## src/rtl/memory_writeback_stage.sv

```systemverilog
// Memory/writeback pipeline stage: holds the M instruction, runs the data-memory
// request/response handshake, and loads the register-file write port (W).
module memory_writeback_stage #(
  parameter int DPW = 32,
  parameter int ADW = 5
) (
  input  logic           clk,
  input  logic           arst_ni,
  input  logic           validE,
  input  logic           regwriteE,
  input  logic           resultsrcE,
  input  logic           memwriteE,
  input  logic [DPW-1:0] alu_resultE,
  input  logic [DPW-1:0] wdataE,
  input  logic [ADW-1:0] RdE,
  output logic           stall_o,
  output logic           dmem_req_o,
  output logic           dmem_we_o,
  output logic [DPW-1:0] dmem_addr_o,
  output logic [DPW-1:0] dmem_wdata_o,
  input  logic           dmem_gnt_i,
  input  logic           dmem_rvalid_i,
  input  logic [DPW-1:0] dmem_rdata_i,
  output logic [ADW-1:0] RdM,
  output logic           regwriteM,
  output logic [DPW-1:0] alu_resultM,
  output logic [ADW-1:0] addr_3,
  output logic [DPW-1:0] wd_3,
  output logic           we,
  output logic [1:0]     o_dbg_state
);

  typedef enum logic [1:0] {
    IDLE = 2'd0,
    REQ  = 2'd1,
    RESP = 2'd2
  } state_t;

  state_t         r_state;
  state_t         w_next_state;
  logic           r_validM;
  logic           r_regwriteM;
  logic           r_resultsrcM;
  logic           r_memwriteM;
  logic [DPW-1:0] r_alu_resultM;
  logic [DPW-1:0] r_wdataM;
  logic [ADW-1:0] r_RdM;
  logic           r_we;
  logic [ADW-1:0] r_addr_3;
  logic [DPW-1:0] r_wd_3;
  logic           w_mem_op;
  logic           w_is_store;
  logic           w_req;
  logic           w_done;
  logic           w_complete;

  // M register: holds while the memory op in M is still outstanding.
  always_ff @(posedge clk or negedge arst_ni) begin
    if (!arst_ni) begin
      r_validM      <= 1'b0;
      r_regwriteM   <= 1'b0;
      r_resultsrcM  <= 1'b0;
      r_memwriteM   <= 1'b0;
      r_alu_resultM <= '0;
      r_wdataM      <= '0;
      r_RdM         <= '0;
    end else if (w_complete) begin
      r_validM      <= validE;
      r_regwriteM   <= regwriteE;
      r_resultsrcM  <= resultsrcE;
      r_memwriteM   <= memwriteE;
      r_alu_resultM <= alu_resultE;
      r_wdataM      <= wdataE;
      r_RdM         <= RdE;
    end
  end

  // A store wins over a load when both control bits are set.
  assign w_mem_op   = r_validM & (r_resultsrcM | r_memwriteM);
  assign w_is_store = r_memwriteM;

  always_ff @(posedge clk or negedge arst_ni) begin
    if (!arst_ni) r_state <= IDLE;
    else          r_state <= w_next_state;
  end

  // Request phase: dmem_req_o is the valid, dmem_gnt_i the ready; a request
  // transfers on a cycle where both are 1, and the request fields stay stable
  // until then. Response phase: dmem_rvalid_i is a valid with no back-pressure,
  // only honoured in RESP.
  always_comb begin
    w_next_state = r_state;
    w_req        = 1'b0;
    w_done       = 1'b0;
    case (r_state)
      IDLE: begin
        if (w_mem_op) begin
          w_req = 1'b1;
          if (dmem_gnt_i) begin
            if (w_is_store) w_done       = 1'b1;
            else            w_next_state = RESP;
          end else begin
            w_next_state = REQ;
          end
        end
      end
      REQ: begin
        w_req = 1'b1;
        if (dmem_gnt_i) begin
          if (w_is_store) begin
            w_done       = 1'b1;
            w_next_state = IDLE;
          end else begin
            w_next_state = RESP;
          end
        end
      end
      RESP: begin
        if (dmem_rvalid_i) begin
          w_done       = 1'b1;
          w_next_state = IDLE;
        end
      end
      default: w_next_state = IDLE;
    endcase
  end

  assign w_complete = ~w_mem_op | w_done;

  // W register: a stalled M cycle inserts a bubble and keeps the last address/data.
  always_ff @(posedge clk or negedge arst_ni) begin
    if (!arst_ni) begin
      r_we     <= 1'b0;
      r_addr_3 <= '0;
      r_wd_3   <= '0;
    end else if (w_complete) begin
      r_we     <= r_validM & r_regwriteM & (r_RdM != '0);
      r_addr_3 <= r_RdM;
      r_wd_3   <= r_resultsrcM ? dmem_rdata_i : r_alu_resultM;
    end else begin
      r_we     <= 1'b0;
    end
  end

  assign stall_o      = ~w_complete;
  assign dmem_req_o   = w_req;
  assign dmem_we_o    = w_req & r_memwriteM;
  assign dmem_addr_o  = r_alu_resultM;
  assign dmem_wdata_o = r_wdataM;
  assign RdM          = r_RdM;
  assign regwriteM    = r_regwriteM & r_validM;
  assign alu_resultM  = r_alu_resultM;
  assign addr_3       = r_addr_3;
  assign wd_3         = r_wd_3;
  assign we           = r_we;
  assign o_dbg_state  = r_state;

endmodule

```

## config.mk

```make
export PLATFORM = ihp-sg13g2
export DESIGN_NAME = memory_writeback_stage
export DESIGN_NICKNAME = d
export VERILOG_FILES = /design/src/rtl/memory_writeback_stage.sv
export SDC_FILE = /design/constraint.sdc
export NUM_CORES = 1
export LEC_CHECK = 0
export ABC_AREA = 1
export BUFFER_PORTS_ARGS = -buffer_cell sg13g2_buf_4
export CORE_UTILIZATION = 39
export CTS_CLUSTER_SIZE = 4
export DETAILED_ROUTE_END_ITERATION = 10
export GPL_ROUTABILITY_DRIVEN = 1
export HOLD_SLACK_MARGIN = 0.06
export PLACE_DENSITY = 0.68
export SYNTH_ARGS = -nofsm -noshare
export SYNTH_HDL_FRONTEND = slang
export SYNTH_SLANG_ARGS = --single-unit
```

## constraint.sdc

```tcl
create_clock -name clk -period 2.4 [get_ports clk]
set_input_delay 0.12 -clock clk [delete_from_list [all_inputs] [get_ports clk]]
set_output_delay 0.12 -clock clk [all_outputs]
set_load 0.05 [all_outputs]
```

==> results.ini, run 1 <==
[outcome]
status = finished, violations left
violations = max-fanout violations

[grt]
grt_usage = 0.0931
grt_max_degree = 17
antenna_found_initial = 0
grt_pass1_vias = 5563
overflow = 0
grt_pass1_wl_um = 39400

[cells_and_area]
area_growth_pct = 69.2
drive_gt1_frac = 0.298
layout_common_cells = buf_4, nand2_1, o21ai_1
layout.nets = 1120
num_antenna_cells = 0
final_common_cell = buf_4

[synth]
syn_area_um2 = 9570
ys_types = 15
ys_ff_latch = 113
ys_warn_count = 1
synth_compound_area_frac = 0.134
postSynthCellCount = 598
synth_area_leaders = dfrbpq_1, o21ai_1, nand2_1
synth-simple-area-share = 0.133
synth_nets = 707
synthMuxAreaShare = 0
synth_comb_area_leader = buffers and inverters
synth_xor_area_frac = 0
synth_top_cell_area_share = 0.579
synth_top_area_cell = dfrbpq_1
synth_seq_area_share = 0.579
syn_avg_cell_area_um2 = 16.0

[detailed_routing]
wl_metal4_um = 634
wire_per_inst_um = 24.8
drc = 0
num_vias = 5200
wirelength_um = 25400
viasPerCell = 5.08
wl_metal2_um = 14700
route.metal3.wl_um = 10100
drt_iter0_drc = 254
first_pass_iters = 4
drt.antenna.violating_nets = 0

[clocking]
clkLatencyLatePin_ns = 0.36
cts_tree = built
clock_path_buffers = 3
postCtsSetupRepairBufs = 0
ctsHoldBuffers = 108
cts_buffers = 49
cts_root_buf = buf_8
cts_resized = 0
htree_levels = 5
cts.sink_count = 113
cts.clk_slew.worst_paths_ns = 0.02

[critical_path]
cpPeakStageDelay_ns = 0.27
arrival_ns = 1.85
endpoint_kind = flip-flop
critical_path_class = reg2reg
worstPathRequired_ns = 2.62
crit_slowest_cell = dfrbpq_1
critPathMaxFanout = 8
start_kind = flip-flop
cp_cell_sequence = buf_1 > buf_1 > buf_1 > buf_1 > buf_1 > nand2_1 > o21ai_1 > nand2_1 > o21ai_1
crit_top_cell = buf_1
cpLargestDelayFamily = buffers and inverters
critPathBufInv = 5

[sta]
drv_fanout = 1
hold_viol_final = 0
clock_skew_ns = 0.00562
rsz0062_at_grt = no
min_period_over_period = 0.678
tightest_slew_ns = 0.283
finalSetupTns_ns = 0
post-route-min-period_ns = 1.63
fmaxAchievable_ghz = 0.615
finalSetupViolCount = 0
drv_slew = 0
setup_slack_ns = 0.773
maxSlewHeadroom = 0.887

[pwr]
power_frac_comb = 0.434
p_switching_uw = 4690
p_sw_frac = 0.378
p_int_uw = 7710
powerDensity_nw_per_um2 = 767
irDropWorstVdd_mv = 14.0
pwr-share-seq = 0.345
clockPowerShare = 0.221
p_leak_uw = 0.684

[placement]
portBuffers = 253
place_ws_ns = 0.866
gp_congestion = 0.567
hpwl_um = 18800

[floorplan]
die-area_um2 = 36700
io-pin-count = 254
initial_core_util = 0.396
die_w_um = 192
die_h_um = 192
core-area_um2 = 24200
rows = 41
n_tap_cell = 0

[job]
max_cap_violations = 0

[min_path]
min_path_type = in2async

cells in the mapped netlist:
| cell | count |
|---|---|
| nand2_1 | 150 |
| o21ai_1 | 141 |
| dfrbpq_1 | 113 |
| inv_1 | 109 |
| buf_1 | 38 |
| buf_8 | 20 |
| nand3_1 | 7 |
| nor3_1 | 6 |
| nor2_1 | 5 |
| buf_16 | 2 |
| buf_2 | 2 |
| buf_4 | 2 |
| nand2b_1 | 1 |
| nor2b_1 | 1 |
| nor2b_2 | 1 |
logic make-up (layout without fill, tap and decap cells):
logic type	after synthesis	after routing
and+or+nand+nor	171	171
buffers and inverters	173	599
AOI/OAI and AO/OA	141	141
DFF	113	113
worst register-to-register path: stages (launching register included):
cell	delay [ns]
dfrbpq_1	0.27
buf_1	0.19
buf_1	0.19
buf_1	0.18
buf_1	0.17
buf_1	0.20
nand2_1	0.10
o21ai_1	0.06
nand2_1	0.08
o21ai_1	0.04
power groups by stage:
stage	Sequential, µW	Combinational, µW	Clock (µW)
after floorplan	5580	2390	0
after global placement	4270	5160	0
after detailed placement	4300	5220	0
after CTS	4290	5360	2770
after global routing	4370	5730	2880
final	4280	5380	2740
cell type report:
| class | count | area [µm²] |
|---|---|---|
| clock buffer | 49 | 1500 |
| clock inverter | 15 | 81.6 |
| fill | 1098 | 7990 |
| inverter | 109 | 593 |
| multi-input combinational | 312 | 2550 |
| sequential | 113 | 5540 |
| timing repair buffer | 426 | 5920 |
registers in the layout, indices dropped and copies added, names as in the netlist:
register,flops
dmem_wdata_o,32
we,1
wd_3,32
addr_3,5
r_validM,1
o_dbg_state,2
alu_resultM,32
r_regwriteM,1
RdM,5
r_memwriteM,1
r_resultsrcM,1
per-stage QoR:
| stage | area, µm² | total power [µW] | util | cells | hold slack [ns] |
|---|---|---|---|---|---|
| global route | 16200 | 13000 | 0.669 | 1024 | 0.124 |
| CTS | 16200 | 12400 | 0.669 | 1024 | 0.125 |
| detailed placement | 12800 | 9520 | 0.531 | 852 | 0.287 |
| global placement | 12800 | 9430 | 0.531 | 852 | 0.284 |
| finish | 16200 | 12400 | 0.669 | 1024 | 0.130 |
| floorplan | 9570 | 7980 | - | 598 | 0.217 |
per-layer routing:
metal	vias up	GRT usage	part of all wire
Metal3	92	0.134	0.40
Metal1	2758	-	-
Metal4	2	0.00109	0.025
Metal2	2348	0.250	0.58
Metal5	-	0	0.00071
worst paths after layout:
path,from,end,slack (ns),cells past startpoint
max in group asynchronous,arst_ni,RdM[2]$_DFFE_PN0P_,1.74,4
setup reg to reg,r_resultsrcM$_DFFE_PN0P_,wd_3[6]$_DFFE_PN0P_,0.77,9
min in group clk,addr_3[4]$_DFFE_PN0P_,addr_3[4]$_DFFE_PN0P_,0.29,2
hold / removal,arst_ni,dmem_wdata_o[27]$_DFFE_PN0P_,0.13,2
setup / recovery,r_resultsrcM$_DFFE_PN0P_,wd_3[6]$_DFFE_PN0P_,0.77,9
hold reg to reg,addr_3[4]$_DFFE_PN0P_,addr_3[4]$_DFFE_PN0P_,0.29,2
(Power assumes the default switching activity.)
==> run 2, diff against run 1 <==
==> constraint.sdc (replaced) <==
create_clock -name clk -period 1.6 [get_ports clk]
set_input_delay 0.08 -clock clk [delete_from_list [all_inputs] [get_ports clk]]
set_output_delay 0.08 -clock clk [all_outputs]
set_load 0.05 [all_outputs]
==> run 2 against run 1 <==
Net effect: core utilization up 0.44 points; largest power group unchanged; global-route usage up 0.39 points; clock skew up 0.0016 ns; via count up 1.8%; cell count up 1.2%; combinational power up 51%; first-iteration DRC count up 3.1%; hold slack better by 0.14 ns; power up 51%; critical endpoint is now stall_o; the run still ends with max-fanout violations unresolved.
==> results.ini, run 2 (synthesized netlist as in run 1, its figures left out) <==
[grt]
grt_pass1_wl_um = 40200
grt_max_degree = 17
grt_usage = 0.0970
antenna_found_initial = 0
grt_pass1_vias = 5576
overflow = 0

[placement]
portBuffers = 253
hpwl_um = 19500
gp_congestion = 0.585
place_ws_ns = 0.289

[clocking]
htree_levels = 5
cts_tree = built
cts_buffers = 49
clock_path_buffers = 3
clkLatencyLatePin_ns = 0.36
cts.sink_count = 113
cts.clk_slew.worst_paths_ns = 0.02
cts_root_buf = buf_8

[critical_path]
reg2reg_to = dmem_wdata_o[7]$_DFFE_PN0P_
worstPathRequired_ns = 1.52
r2r-start = o_dbg_state[1]$_DFFE_PN0P_
crit_slowest_cell = dfrbpq_1
endpoint_kind = output port
reg2reg_slack_ns = 0.27
reg2reg_depth = 8
critPathMaxFanout = 8
arrival_ns = 1.32
critical_path_class = reg2out
cpPeakStageDelay_ns = 0.26
start_kind = flip-flop
cp_cell_sequence = inv_1 > nand3_1 > nor2b_2 > buf_1 > buf_4

[pwr]
irDropWorstVdd_mv = 40.8
powerDensity_nw_per_um2 = 1150
p_leak_uw = 0.684

[floorplan]
die_h_um = 192
core-area_um2 = 24200
initial_core_util = 0.396
n_tap_cell = 0
die_w_um = 192
io-pin-count = 254
rows = 41
die-area_um2 = 36700

[cells_and_area]
num_antenna_cells = 0
layout.nets = 1132
area_growth_pct = 70.3
final_common_cell = buf_4
num-fill-cells = 1080
drive_gt1_frac = 0.298
layout_common_cells = buf_4, nand2_1, o21ai_1

[sta]
min_period_over_period = 0.872
clock_skew_ns = 0.00725
fmaxAchievable_ghz = 0.717
post-route-min-period_ns = 1.40
holdWs_ns = 0.266
finalSetupViolCount = 0
finalSetupTns_ns = 0
rsz0062_at_grt = no
tightest_slew_ns = 0.233
drv_fanout = 1
drv_slew = 0
hold_viol_final = 0
setup_slack_ns = 0.205
maxSlewHeadroom = 0.907

[min_path]
min_path_type = in2reg
min_to = dmem_wdata_o[25]$_DFFE_PN0P_
min_path_cells = 4
hold_path_startpoint = wdataE[25]

[job]
max_cap_violations = 0

[detailed_routing]
wirelength_um = 26400
num_vias = 5294
drc = 0
drt.antenna.violating_nets = 0
viasPerCell = 5.11
drt_iter0_drc = 262
wire_per_inst_um = 25.5
first_pass_iters = 4

[outcome]
violations = max-fanout violations
status = finished, violations left

run 2: cell types whose count changed in the layout (fill, tap and decap cells not counted), sizes merged:
cell | previous run | this run
buf | 367 | 379
run 2: worst max-delay path: cells and delay by family, from the launching register on:
kind                   cells  cell delay, ns
and+or+nand+nor            2            0.25
buffers and inverters      3            0.43
DFF                        1            0.26
run 2: what timing repair did:
action / CTS / global route
endpoints found under the setup margin: 0 / 1
setup buffers: 0 / 0
gates resized for setup: 0 / 1
hold endpoints to repair: 113 / 0
hold buffers: 108 / 0
run 2: per-layer routing:
| layer | GRT usage | routed length (µm) | up-vias |
|---|---|---|---|
| Metal1 | - | - | 2788 |
| Metal2 | 0.262 | 15100 | 2378 |
| Metal3 | 0.137 | 10400 | 128 |
| Metal4 | 0.00304 | 919 | 0 |
| Metal5 | 0 | 0 | - |
run 2: worst max-delay path by stage:
stage	to	start	cells after the start
5_1_grt	stall_o	o_dbg_state[1]$_DFFE_PN0P_	5
3_3_place_gp	dmem_wdata_o[2]$_DFFE_PN0P_	r_memwriteM$_DFFE_PN0P_	7
4_1_cts	stall_o	o_dbg_state[1]$_DFFE_PN0P_	5
3_5_place_dp	dmem_wdata_o[7]$_DFFE_PN0P_	o_dbg_state[1]$_DFFE_PN0P_	8
6_report	stall_o	o_dbg_state[1]$_DFFE_PN0P_	5
2_1_floorplan	dmem_wdata_o[15]$_DFFE_PN0P_	o_dbg_state[1]$_DFFE_PN0P_	8
run 2: stage by stage:
stage	cells	instance area, µm²	total power (µW)	util
4_1_cts	1036	16300	18700	0.674
6_report	1036	16300	18700	0.674
3_3_place_gp	864	12900	14200	0.535
5_1_grt	1036	16300	19600	0.674
3_5_place_dp	864	12900	14400	0.535
2_1_floorplan	598	9570	12000	-
run 2: area by class of cell:
cell class / instances / area [µm²] / area share
Clock buffer: 49 / 1500 / 0.0923
Clock inverter: 15 / 81.6 / 0.00501
Inverter: 109 / 593 / 0.0364
Multi-Input combinational cell: 312 / 2560 / 0.157
Sequential cell: 113 / 5540 / 0.340
Timing Repair Buffer: 438 / 6020 / 0.369
run 2: report_power, final:
group / total (µW) / switching [µW] / internal, µW
logic: 8150 / 5320 / 2830
clock network: 4140 / 1150 / 2980
registers: 6430 / 629 / 5800
total: 18700 / 7100 / 11600
==> run 3, diff against run 2 <==
--- a/config.mk
+++ b/config.mk
@@ -7,12 +7,12 @@
 export LEC_CHECK = 0
 export ABC_AREA = 1
 export BUFFER_PORTS_ARGS = -buffer_cell sg13g2_buf_4
-export CORE_UTILIZATION = 39
+export CORE_UTILIZATION = 49
 export CTS_CLUSTER_SIZE = 4
 export DETAILED_ROUTE_END_ITERATION = 10
 export GPL_ROUTABILITY_DRIVEN = 1
 export HOLD_SLACK_MARGIN = 0.06
-export PLACE_DENSITY = 0.68
+export PLACE_DENSITY = 0.82
 export SYNTH_ARGS = -nofsm -noshare
 export SYNTH_HDL_FRONTEND = slang
 export SYNTH_SLANG_ARGS = --single-unit
==> run 3 against run 2 <==
Net effect: design area about the same; clock skew rose by 0.0036 ns; global-route usage is 3.5 points higher; sequential power increased by 0.8%; wire length rose by 13%; the run still ends with max-fanout violations unresolved.
==> results.ini, run 3 (synthesized netlist as in run 1, its figures left out) <==
[detailed_routing]
wl_metal2_um = 17600
drt.antenna.violating_nets = 0
num_vias = 5782
first_pass_iters = 4
drc = 0
wirelength_um = 29900
wire_per_inst_um = 28.9
drt_iter0_drc = 430
route.metal3.wl_um = 10400
wl_metal4_um = 1910
viasPerCell = 5.59

[sta]
rsz0062_at_grt = no
min_period_over_period = 0.861
post-route-min-period_ns = 1.38
finalSetupViolCount = 0
setup_slack_ns = 0.223
finalSetupTns_ns = 0
drv_slew = 0
fmaxAchievable_ghz = 0.726
drv_fanout = 1
hold_viol_final = 0
maxSlewHeadroom = 0.897
clock_skew_ns = 0.0108
tightest_slew_ns = 0.258

[pwr]
p_leak_uw = 0.381
p_total_uw = 19000
powerDensity_nw_per_um2 = 1170
irDropWorstVdd_mv = 35.7

[job]
max_cap_violations = 0

[critical_path]
start_kind = flip-flop
endpoint_kind = output port
critPathMaxFanout = 8
worstPathRequired_ns = 1.52
arrival_ns = 1.30
critical_path_class = reg2out

[floorplan]
die-area_um2 = 30500
core-area_um2 = 18900
die_h_um = 175
initial_core_util = 0.505
io-pin-count = 254
n_tap_cell = 0
rows = 36
die_w_um = 175

[grt]
grt_max_degree = 17
grt_pass1_vias = 5629
grt_pass1_wl_um = 44900
grt_usage = 0.132
overflow = 0
antenna_found_initial = 0

[clocking]
cts_tree = built
clkLatencyLatePin_ns = 0.36
cts_root_buf = buf_8
postCtsSetupRepairBufs = 0
clock_path_buffers = 3
cts_buffers = 49
cts.sink_count = 113
cts.clk_slew.worst_paths_ns = 0.02
htree_levels = 5

[cells_and_area]
layout.nets = 1131
layout_common_cells = buf_4, nand2_1, o21ai_1
drive_gt1_frac = 0.296
area_growth_pct = 70.2
final_common_cell = buf_4
fin_util = 0.860
num_antenna_cells = 0
finish.instance_area_um2 = 16300

[placement]
gp_congestion = 0.592
place_area_um2 = 12900
hpwl_um = 19400
place_ws_ns = 0.324
portBuffers = 253

[min_path]
min_path_type = in2reg

[outcome]
status = finished, violations left
violations = max-fanout violations

-- run 3: changes by cell type in the layout (fill, tap and decap cells not counted) --
cell,change
dlygate4sd3_1,+1
buf_2,-3
buf_1,+1
-- run 3: power by group --
part / switching [µW] / total (µW) / internal, µW
clock: 1190 / 4170 / 2980
combinational: 5550 / 8390 / 2840
sequential: 676 / 6480 / 5800
total: 7410 / 19000 / 11600
-- run 3: metal layers --
layer,global-route usage,part of all wire,vias to the layer above
Metal5,0,0.00077,-
Metal4,0.0131,0.064,3
Metal3,0.156,0.35,265
Metal2,0.390,0.59,2734
Metal1,-,-,2780
-- run 3: worst paths after layout --
check	from	endpoint	slack, ns	depth (start not counted)
max in group asynchronous	arst_ni	wd_3[10]$_DFFE_PN0P_	0.68	4
worst max register to register	o_dbg_state[1]$_DFFE_PN0P_	alu_resultM[8]$_DFFE_PN0P_	0.23	7
worst min register to register	addr_3[4]$_DFFE_PN0P_	addr_3[4]$_DFFE_PN0P_	0.29	2
worst min-delay path	wdataE[15]	dmem_wdata_o[15]$_DFFE_PN0P_	0.27	4
min in group asynchronous	arst_ni	dmem_wdata_o[28]$_DFFE_PN0P_	0.31	2
worst max-delay path	o_dbg_state[1]$_DFFE_PN0P_	stall_o	0.22	5
-- run 3: area by class of cell --
| class | instances | area, µm² |
|---|---|---|
| timing repair buffer | 437 | 6010 |
| sequential | 113 | 5540 |
| fill | 550 | 2660 |
| multi-input combinational | 312 | 2560 |
| clock buffer | 49 | 1500 |
| inverter | 109 | 593 |
| clock inverter | 15 | 81.6 |
-- run 3: through the flow --
step           hold slack (ns)  instances
3_3_place_gp             0.245        862
6_report                 0.269       1035
5_1_grt                  0.257       1035
3_5_place_dp             0.247        862
4_1_cts                  0.251       1035
2_1_floorplan            0.177        598
-- run 3: critical path, cell delays in order, from the launching register on --
cell and delay, ns:
dfrbpq_1 0.25, inv_1 0.09, nand3_1 0.07, nor2b_2 0.19, buf_1 0.18, buf_4 0.16
-- run 3: timing repair --
item / 4_1_cts / 5_1_grt
setup endpoints to repair: 0 / 1
hold endpoints to repair: 108 / 0
hold buffers: 109 / 0
gates resized for setup: 0 / 1
